===== src/rtl/id_ex_pipe_reg_pkg.sv =====
// Shared pipeline definitions: control-word layout used by the ID decoder,
// this ID/EX register and the EX decoder.
package id_ex_pipe_reg_pkg;

  localparam int unsigned CtrlW    = 12;
  localparam int unsigned RegAddrW = 5;

  // Control-word bit positions
  localparam int unsigned CtrlRegWrite   = 11;
  localparam int unsigned CtrlAluOpHi    = 10;
  localparam int unsigned CtrlAluOpLo    = 8;
  localparam int unsigned CtrlAluSrc     = 7;
  localparam int unsigned CtrlRegDst     = 6;
  localparam int unsigned CtrlBranch     = 5;
  localparam int unsigned CtrlJump       = 4;
  localparam int unsigned CtrlMemRead    = 3;
  localparam int unsigned CtrlMemWrite   = 2;
  localparam int unsigned CtrlMemtoReg   = 1;
  localparam int unsigned CtrlBranchType = 0;

  // An invalid slot must carry no side effects into EX.
  function automatic logic [CtrlW-1:0] gateCtrl(input logic [CtrlW-1:0] ctrl,
                                                input logic            valid);
    return valid ? ctrl : '0;
  endfunction

endpackage


===== src/rtl/pipe_field_reg.sv =====
// Parameterised pipeline field register: sync reset, sync clear, hold, load.
module pipe_field_reg #(
  parameter int unsigned Width = 8
) (
  input  logic             clk_i,
  input  logic             rst_i,
  input  logic             clr_i,
  input  logic             hold_i,
  input  logic [Width-1:0] d_i,
  output logic [Width-1:0] q_o
);

  logic [Width-1:0] dataQ;

  // Clear outranks hold so a flush during a stall still inserts a bubble.
  always_ff @(posedge clk_i) begin
    if (rst_i || clr_i) begin
      dataQ <= '0;
    end else if (!hold_i) begin
      dataQ <= d_i;
    end
  end

  assign q_o = dataQ;

endmodule


===== src/rtl/id_ex_pipe_reg.sv =====
// ID/EX pipeline register with stall, flush-to-bubble and a saturating count
// of flush-inserted bubbles.
module id_ex_pipe_reg
  import id_ex_pipe_reg_pkg::*;
#(
  parameter int unsigned DATA_W = 32,
  parameter int unsigned CNT_W  = 16
) (
  input  logic                clk_i,
  input  logic                rst_i,
  input  logic                stall_i,
  input  logic                flush_i,
  input  logic                valid_i,
  input  logic [CtrlW-1:0]    ctrl_i,
  input  logic [DATA_W-1:0]   pc_plus4_i,
  input  logic [DATA_W-1:0]   rs_data_i,
  input  logic [DATA_W-1:0]   rt_data_i,
  input  logic [DATA_W-1:0]   imm_i,
  input  logic [RegAddrW-1:0] rs_addr_i,
  input  logic [RegAddrW-1:0] rt_addr_i,
  input  logic [RegAddrW-1:0] rd_addr_i,
  output logic [CtrlW-1:0]    ctrl_o,
  output logic [DATA_W-1:0]   pc_plus4_o,
  output logic [DATA_W-1:0]   rs_data_o,
  output logic [DATA_W-1:0]   rt_data_o,
  output logic [DATA_W-1:0]   imm_o,
  output logic [RegAddrW-1:0] rs_addr_o,
  output logic [RegAddrW-1:0] rt_addr_o,
  output logic [RegAddrW-1:0] rd_addr_o,
  output logic                valid_o,
  output logic [CNT_W-1:0]    bubble_cnt_o
);

  localparam int unsigned DataGrpW = 4 * DATA_W;
  localparam int unsigned AddrGrpW = 3 * RegAddrW;

  logic [CtrlW-1:0]    ctrlD;
  logic [DataGrpW-1:0] dataD, dataQ;
  logic [AddrGrpW-1:0] addrD, addrQ;
  logic [CNT_W-1:0]    bubbleCntQ;

  assign ctrlD = gateCtrl(ctrl_i, valid_i);
  assign dataD = {pc_plus4_i, rs_data_i, rt_data_i, imm_i};
  assign addrD = {rs_addr_i, rt_addr_i, rd_addr_i};

  pipe_field_reg #(.Width(CtrlW)) uCtrlReg (
    .clk_i  (clk_i),
    .rst_i  (rst_i),
    .clr_i  (flush_i),
    .hold_i (stall_i),
    .d_i    (ctrlD),
    .q_o    (ctrl_o)
  );

  pipe_field_reg #(.Width(1)) uValidReg (
    .clk_i  (clk_i),
    .rst_i  (rst_i),
    .clr_i  (flush_i),
    .hold_i (stall_i),
    .d_i    (valid_i),
    .q_o    (valid_o)
  );

  pipe_field_reg #(.Width(DataGrpW)) uDataReg (
    .clk_i  (clk_i),
    .rst_i  (rst_i),
    .clr_i  (flush_i),
    .hold_i (stall_i),
    .d_i    (dataD),
    .q_o    (dataQ)
  );

  pipe_field_reg #(.Width(AddrGrpW)) uAddrReg (
    .clk_i  (clk_i),
    .rst_i  (rst_i),
    .clr_i  (flush_i),
    .hold_i (stall_i),
    .d_i    (addrD),
    .q_o    (addrQ)
  );

  assign {pc_plus4_o, rs_data_o, rt_data_o, imm_o} = dataQ;
  assign {rs_addr_o, rt_addr_o, rd_addr_o}         = addrQ;

  // Saturates at all-ones so a long flush storm never reads as zero bubbles.
  always_ff @(posedge clk_i) begin
    if (rst_i) begin
      bubbleCntQ <= '0;
    end else if (flush_i && (bubbleCntQ != '1)) begin
      bubbleCntQ <= bubbleCntQ + CNT_W'(1);
    end
  end

  assign bubble_cnt_o = bubbleCntQ;

endmodule


===== config.mk =====
export PLATFORM = asap7
export DESIGN_NAME = id_ex_pipe_reg
export DESIGN_NICKNAME = d
export VERILOG_FILES = /design/src/rtl/id_ex_pipe_reg_pkg.sv /design/src/rtl/pipe_field_reg.sv /design/src/rtl/id_ex_pipe_reg.sv
export SDC_FILE = /design/constraint.sdc
export NUM_CORES = 1
export LEC_CHECK = 0
export BUFFER_PORTS_ARGS = -buffer_cell BUFx2_ASAP7_75t_R
export CELL_PAD_IN_SITES_DETAIL_PLACEMENT = 0
export CELL_PAD_IN_SITES_GLOBAL_PLACEMENT = 2
export CORE_MARGIN = 1.5
export CORE_UTILIZATION = 27
export CORNER = BC
export CTS_BUF_LIST = BUFx16f_ASAP7_75t_R
export DETAILED_ROUTE_END_ITERATION = 6
export GPL_TIMING_DRIVEN = 0
export PLACE_DENSITY_LB_ADDON = 0.1
export RECOVER_POWER = 100
export SLEW_MARGIN = 15
export SYNTH_ARGS = -nofsm -noshare
export SYNTH_HDL_FRONTEND = slang
export SYNTH_SLANG_ARGS = --single-unit

===== constraint.sdc =====
# times in ps, capacitances in fF
create_clock -name clk_i -period 210 [get_ports clk_i]
set_clock_uncertainty 15 [all_clocks]
set_input_delay 42 -clock clk_i [delete_from_list [all_inputs] [get_ports clk_i]]
set_output_delay 42 -clock clk_i [all_outputs]
set_load 2 [all_outputs]

==> results.md, run 1 <==
- Most frequent cells in the layout: BUFx2, INVx1, DFFHQNx1
- Dominant cells by area after synthesis: DFFHQNx1, OA211x2, OR2x2
- Post-synthesis average cell area: 0.1291 µm²
- Total wire length: 3114 µm
- R2R Path End: bubble_cnt_o[1]$_SDFFE_PP0P_
- Sequential area share after synthesis: 49.68%
- Total CTS buffers: 17
- Multi-input logic area: 38.80 µm²
- Non-filler cells, final: 1303
- Clk pin slew, worst setup/hold paths: 11 ps
- Crit start category: flop
- Vias in the first global route: 7411
- Compound-gate portion of the synthesized area: 21.14%
- Reg2Reg Setup Slack: 3 ps
- Adder-Cell Fraction of Synth Area: 0%
- Mapped Area: 101.0 µm²
- DIE AREA: 498.9 µm²
- H-tree levels: 4
- Core Box Area: 369.6 µm²
- Fill count: 1995
- Cells after Synth: 782
- Worst-path fanout max: 7
- First-pass GRT wire length: 4541 µm
- Largest net degree at the start of global routing: 17
- Status: complete, no violations
- Post-detail-place hpwl: 2431 µm
- Required time of the worst setup path: 232 ps
- Worst min path class: in -> reg
- Yosys cell types: 24
- Peak supply drop: 9328 µV
- CP Cell Sequence: OR4x1 > BUFx2 > OR4x2 > NAND2x1 > AND3x1
- Final period utilization: 98.75%
- Pleak: 94.45 nW
- Nets: 1309
- I/O pin total: 332
- Power Total: 0.003161 W
- Quantity of I/O buffers inserted on ports: 330
- Layout cell share with drive strength beyond 1: 64.77%
- Chip height: 22.34 µm
- CP endpoint: bubble_cnt_o[1]$_SDFFE_PP0P_
- Worst r2r src: bubble_cnt_o[9]$_SDFFE_PP0P_
- Commonest non-fill, non-tap cell in the layout: BUFx2
- WS Path Type: reg -> reg
- Min Tclk post-route: 207.4 ps
- Final Hold Fails: 0
- Crit path launch: bubble_cnt_o[9]$_SDFFE_PP0P_
- WL/cell: 2.390 µm
- DP Cell Count: 1254
- Antenna Nets Post-Route: 0
- Gp weighted congestion: 0.5369
- Seq cells post-synth: 172
- Initial Util: 27.32%
- Setup Viol. Count Final: 0
- Clock Latency Late Sink: 50 ps
- Worst Hold Slack: 6.189 ps
- Syn Nets: 942
- Clock Sinks: 172
- Pre-antenna DRT Iters: 4
- GR Util All Layers: 7.485%
- Pwr dens: 22910 nW/µm²
- Fraction of registers with async set/reset: 0%
- CP peak stage delay: 49 ps
- Via count: 8014
- CP endpoint kind: flop
- # rows: 71
- Area Overhead vs Synth: 36.65%
- Top_reg_cell synth: DFFHQNx1
- Slowest-stage cell, CP: DFFHQNx2
- Max-slew violations: 0
- F_max: 4822 MHz
- Vias per cell: 6.150
- Root buffer cell: BUFx16f
- Arr. time, crit path: 230 ps
- Total grt overflow: 0
- Yosys top cell by area: DFFHQNx1
- Largest family of logic cells by synthesized area: compound AO/OA/AOI/OAI gates
- DRC Markers: 0
- Max clock buf depth: 2
- Slew @ Worst Pin: 57.35 ps
- Ant. Diodes: 0
- CTS tree: built
- Die width: 22.34 µm
- Register Area: 50.20 µm²
- Reported max-cap violation count: 0
- 1st-iter DRT viols: 99
- R2R depth: 5
- Synthesis warning total: 1
- Simple-gate share of the synthesized area: 17.29%
- Slew headroom: 82.08%
- XOR/XNOR Fraction of Synth Area: 0%
- Synth top area share: 49.68%
==> what timing repair did <==
action                                 in CTS  in global routing
pin swaps                                   0                  1
hold buffers                               14                  0
setup endpoints to repair                   1                  2
setup buffers                               1                  3
endpoints found under the hold margin      14                  0
gates resized for setup                     2                  1
==> sequential cells by signal, indices dropped and copies added (netlist names) <==
name / flops
bubble_cnt_o: 16
uAddrReg.q_o: 15
uCtrlReg.q_o: 12
uDataReg.q_o: 128
uValidReg.q_o: 1
==> power by group <==
group	switching (W)	leakage, nW	internal [W]
combinational	0.000166	59.0	0.000212
sequential	0.0000137	28.2	0.00129
clock	0.000548	7.26	0.000928
==> per-layer routing <==
metal | share of wire, % | wire, µm | vias to the layer above | GRT usage [%]
M6 | 0 | 0 | 0 | 0
M2 | 39 | 1218 | 4079 | 15.68
M5 | 8.9 | 277 | 2 | 4.392
M4 | 13 | 393 | 208 | 5.154
M1 | - | - | 3245 | -
M3 | 39 | 1224 | 480 | 12.22
M7 | 0 | 0 | - | 0
==> worst min path at each step <==
stage,start,to,slack (ps),cells past startpoint
after floorplan,bubble_cnt_o[15]$_SDFFE_PP0P_,bubble_cnt_o[15]$_SDFFE_PP0P_,22,1
after global placement,bubble_cnt_o[15]$_SDFFE_PP0P_,bubble_cnt_o[15]$_SDFFE_PP0P_,24,1
after detailed placement,bubble_cnt_o[15]$_SDFFE_PP0P_,bubble_cnt_o[15]$_SDFFE_PP0P_,24,1
after CTS,flush_i,bubble_cnt_o[0]$_SDFFE_PP0P_,0.6,3
after global routing,flush_i,bubble_cnt_o[0]$_SDFFE_PP0P_,3,3
final,flush_i,bubble_cnt_o[0]$_SDFFE_PP0P_,6,3
==> cell usage after synthesis, types with 3 or more instances <==
library cell,count
OR2x2,145
AO21x1,9
OR5x1,3
NOR3x1,3
INVx1,175
OA211x2,149
NOR2x1,6
OR4x1,7
OAI21x1,7
AND3x1,5
DFFHQNx1,172
OR3x1,6
BUFx2,55
AO22x1,12
AND2x2,15
AOI21x1,4
==> cell type report <==
cell class	instances	area share, %
timing repair buffer	348	18.43
multi-input combinational	377	28.12
sequential	172	36.38
tap	142	3.001
clock inverter	10	0.4755
inverter	176	5.590
buffer	57	3.117
clock buffer	21	4.882
==> cells by family (layout without fill, tap and decap cells) <==
group | after synthesis | count (layout)
simple gates | 194 | 194
flops | 172 | 172
compound gates | 183 | 183
buf+inv | 233 | 612
==> worst max-delay path, delay by kind of cell (launching register included) <==
family        cells  cell delay [ps]
simple gates      4              105
flops             1               49
buf+inv           1               23
==> per-stage QoR <==
stage	cell area (µm²)	TNS (ps)	worst slack, ps	utilization [%]
after floorplan	101.0	0	4.734	-
after global placement	129.2	-6.947	-4.600	34.95
after detailed placement	129.2	-3.380	-2.744	34.95
after CTS	137.7	0	1.644	37.26
after global routing	138.0	-0.009492	-0.009492	37.33
final	138.0	0	2.620	37.33
Note: power is estimated with default switching activity, not from simulation.
==> run 2: changes to the inputs <==
GPL_TIMING_DRIVEN = unset   (was 0)
==> run 2 against run 1 <==
Setup slack improved by 9.7 ps; die area stayed put; hold slack got worse by 1.5 ps; clock power shrank 13%; first-iteration DRC count rose by 45%; critical endpoint is now bubble_cnt_o[4]$_SDFFE_PP0P_; final area fell by 2.4%; sequential cell count unchanged; fmax up 4.9%; critical path depth shrank 1; core utilization fell by 0.88 points; non-clock buffer count down 32; largest cell class unchanged.
==> results.md, run 2 (synthesis gave the netlist of run 1 again) <==
- Die width: 22.34 µm
- Worst Hold Slack: 4.660 ps
- # rows: 71
- Largest net degree at the start of global routing: 54
- First-pass GRT wire length: 4534 µm
- Required time of the worst setup path: 237 ps
- Clk pin slew, worst setup/hold paths: 10 ps
- RSZ-0062 raised after global routing: false
- Setup_tns: 0 ps
- Antenna Nets Post-Route: 0
- Initial Util: 27.32%
- Min Tclk post-route: 197.7 ps
- M4 GRT Util: 5.577%
- CTS tree: built
- Post-CTS setup repair buffer count: 0
- Max reg flops: 128
- Worst r2r src: bubble_cnt_o[6]$_SDFFE_PP0P_
- H-tree levels: 4
- Slew headroom: 50.84%
- F_max: 5057 MHz
- Total grt overflow: 0
- Post-detail-place hpwl: 2365 µm
- Clk pwr share: 43.3%
- Worst-path fanout max: 7
- Multi-input logic area: 38.78 µm²
- I/O pin total: 332
- Gr busiest metal: M2
- Final Hold Fails: 0
- Quantity of I/O buffers inserted on ports: 331
- Slew @ Worst Pin: 157.3 ps
- Wire length on M2: 1204 µm
- Int Pwr: 0.002261 W
- Vias in the first global route: 7494
- M3 WL post-DR: 1234 µm
- Ant. Diodes: 0
- Sw Ratio: 23.74%
- Commonest non-fill, non-tap cell in the layout: BUFx2
- Crit start category: flop
- M2 Use GR: 14.99%
- Chip height: 22.34 µm
- Core Box Area: 369.6 µm²
- NetSw: 0.0007038 W
- Combinational share of power: 12.5%
- DRC Markers: 0
- Setup Viol. Count Final: 0
- Crit path launch: bubble_cnt_o[6]$_SDFFE_PP0P_
- Final period utilization: 94.16%
- Pleak: 91.76 nW
- WS Path Type: reg -> reg
- Peak supply drop: 8778 µV
- Clock Latency Late Sink: 48 ps
- Max-slew violations: 0
- Pwr dens: 22000 nW/µm²
- Layout cell share with drive strength beyond 1: 63.24%
- Register Area: 50.16 µm²
- Root buffer cell: BUFx16f
- CP endpoint kind: flop
- Total wire length: 3134 µm
- Sequential share of power: 44.1%
- Wire length on M4: 424 µm
- GR Util All Layers: 7.452%
- Gp weighted congestion: 0.5453
- WL/cell: 2.466 µm
- 1st-iter DRT viols: 144
- Most frequent cells in the layout: BUFx2, INVx1, DFFHQNx1
- Worst min path class: in -> reg
- Fill count: 1951
- Max clock buf depth: 2
- Total CTS buffers: 17
- Nets: 1277
- Clock Sinks: 172
- Status: complete, no violations
- Reported max-cap violation count: 0
- Arr. time, crit path: 225 ps
- Pre-antenna DRT Iters: 3
- DIE AREA: 498.9 µm²
- Hold Crit Start: ctrl_i[3]
- Area Overhead vs Synth: 33.43%
- Vias per cell: 6.263
- M3 Resource Use GR: 12.40%
- Via count: 7960
## run 2: final cells by class
class                           count  area share [%]
Sequential cell                   172           37.23
Multi-Input combinational cell    377           28.79
Timing Repair Buffer              373           20.54
Inverter                          176           5.725
Clock buffer                       17           4.048
Tap cell                          142           3.074
Clock inverter                     14          0.5952
## run 2: path summary, 6_finish.rpt
kind,slack [ps],to,depth (start not counted)
max reg2reg,12,bubble_cnt_o[4]$_SDFFE_PP0P_,4
max,12,bubble_cnt_o[4]$_SDFFE_PP0P_,4
min reg2reg,25,bubble_cnt_o[15]$_SDFFE_PP0P_,1
min,5,uCtrlReg.q_o[3]$_SDFFE_PP0N_,3
## run 2: layer usage
metal | up-vias | share of wire, %
M7 | - | 0
M6 | 0 | 0
M5 | 4 | 8.6
M4 | 204 | 14
M3 | 492 | 39
M2 | 4079 | 38
M1 | 3181 | -
## run 2: critical path: stages, from the launching register on
cell	delay [ps]
DFFHQNx1	39
OR4x1	45
OR4x1	46
AO21x1	20
OA211x2	25
## run 2: timing repair
action                                 CTS  global route
gates resized for setup                  0             0
endpoints found under the hold margin   12             0
hold buffers                            13             0
## run 2: per-stage QoR
step,setup slack [ps],total power [W],cells,utilization (%),area [µm²]
2_1_floorplan,4.734,0.001567,782,-,101.0
3_3_place_gp,13.79,0.001717,1227,34.72,128.3
3_5_place_dp,13.00,0.001716,1227,34.72,128.3
4_1_cts,14.91,0.003007,1271,36.67,135.5
5_1_grt,6.329,0.003053,1271,36.45,134.7
6_report,12.27,0.002964,1271,36.45,134.7
## run 2: power by group through the flow
stage	combinational (W)	clock (W)	sequential, W
floorplan	0.000227	0	0.00134
global placement	0.000376	0	0.00134
detailed placement	0.000375	0	0.00134
CTS	0.000382	0.00132	0.00131
global route	0.000393	0.00135	0.00131
finish	0.000371	0.00129	0.00131
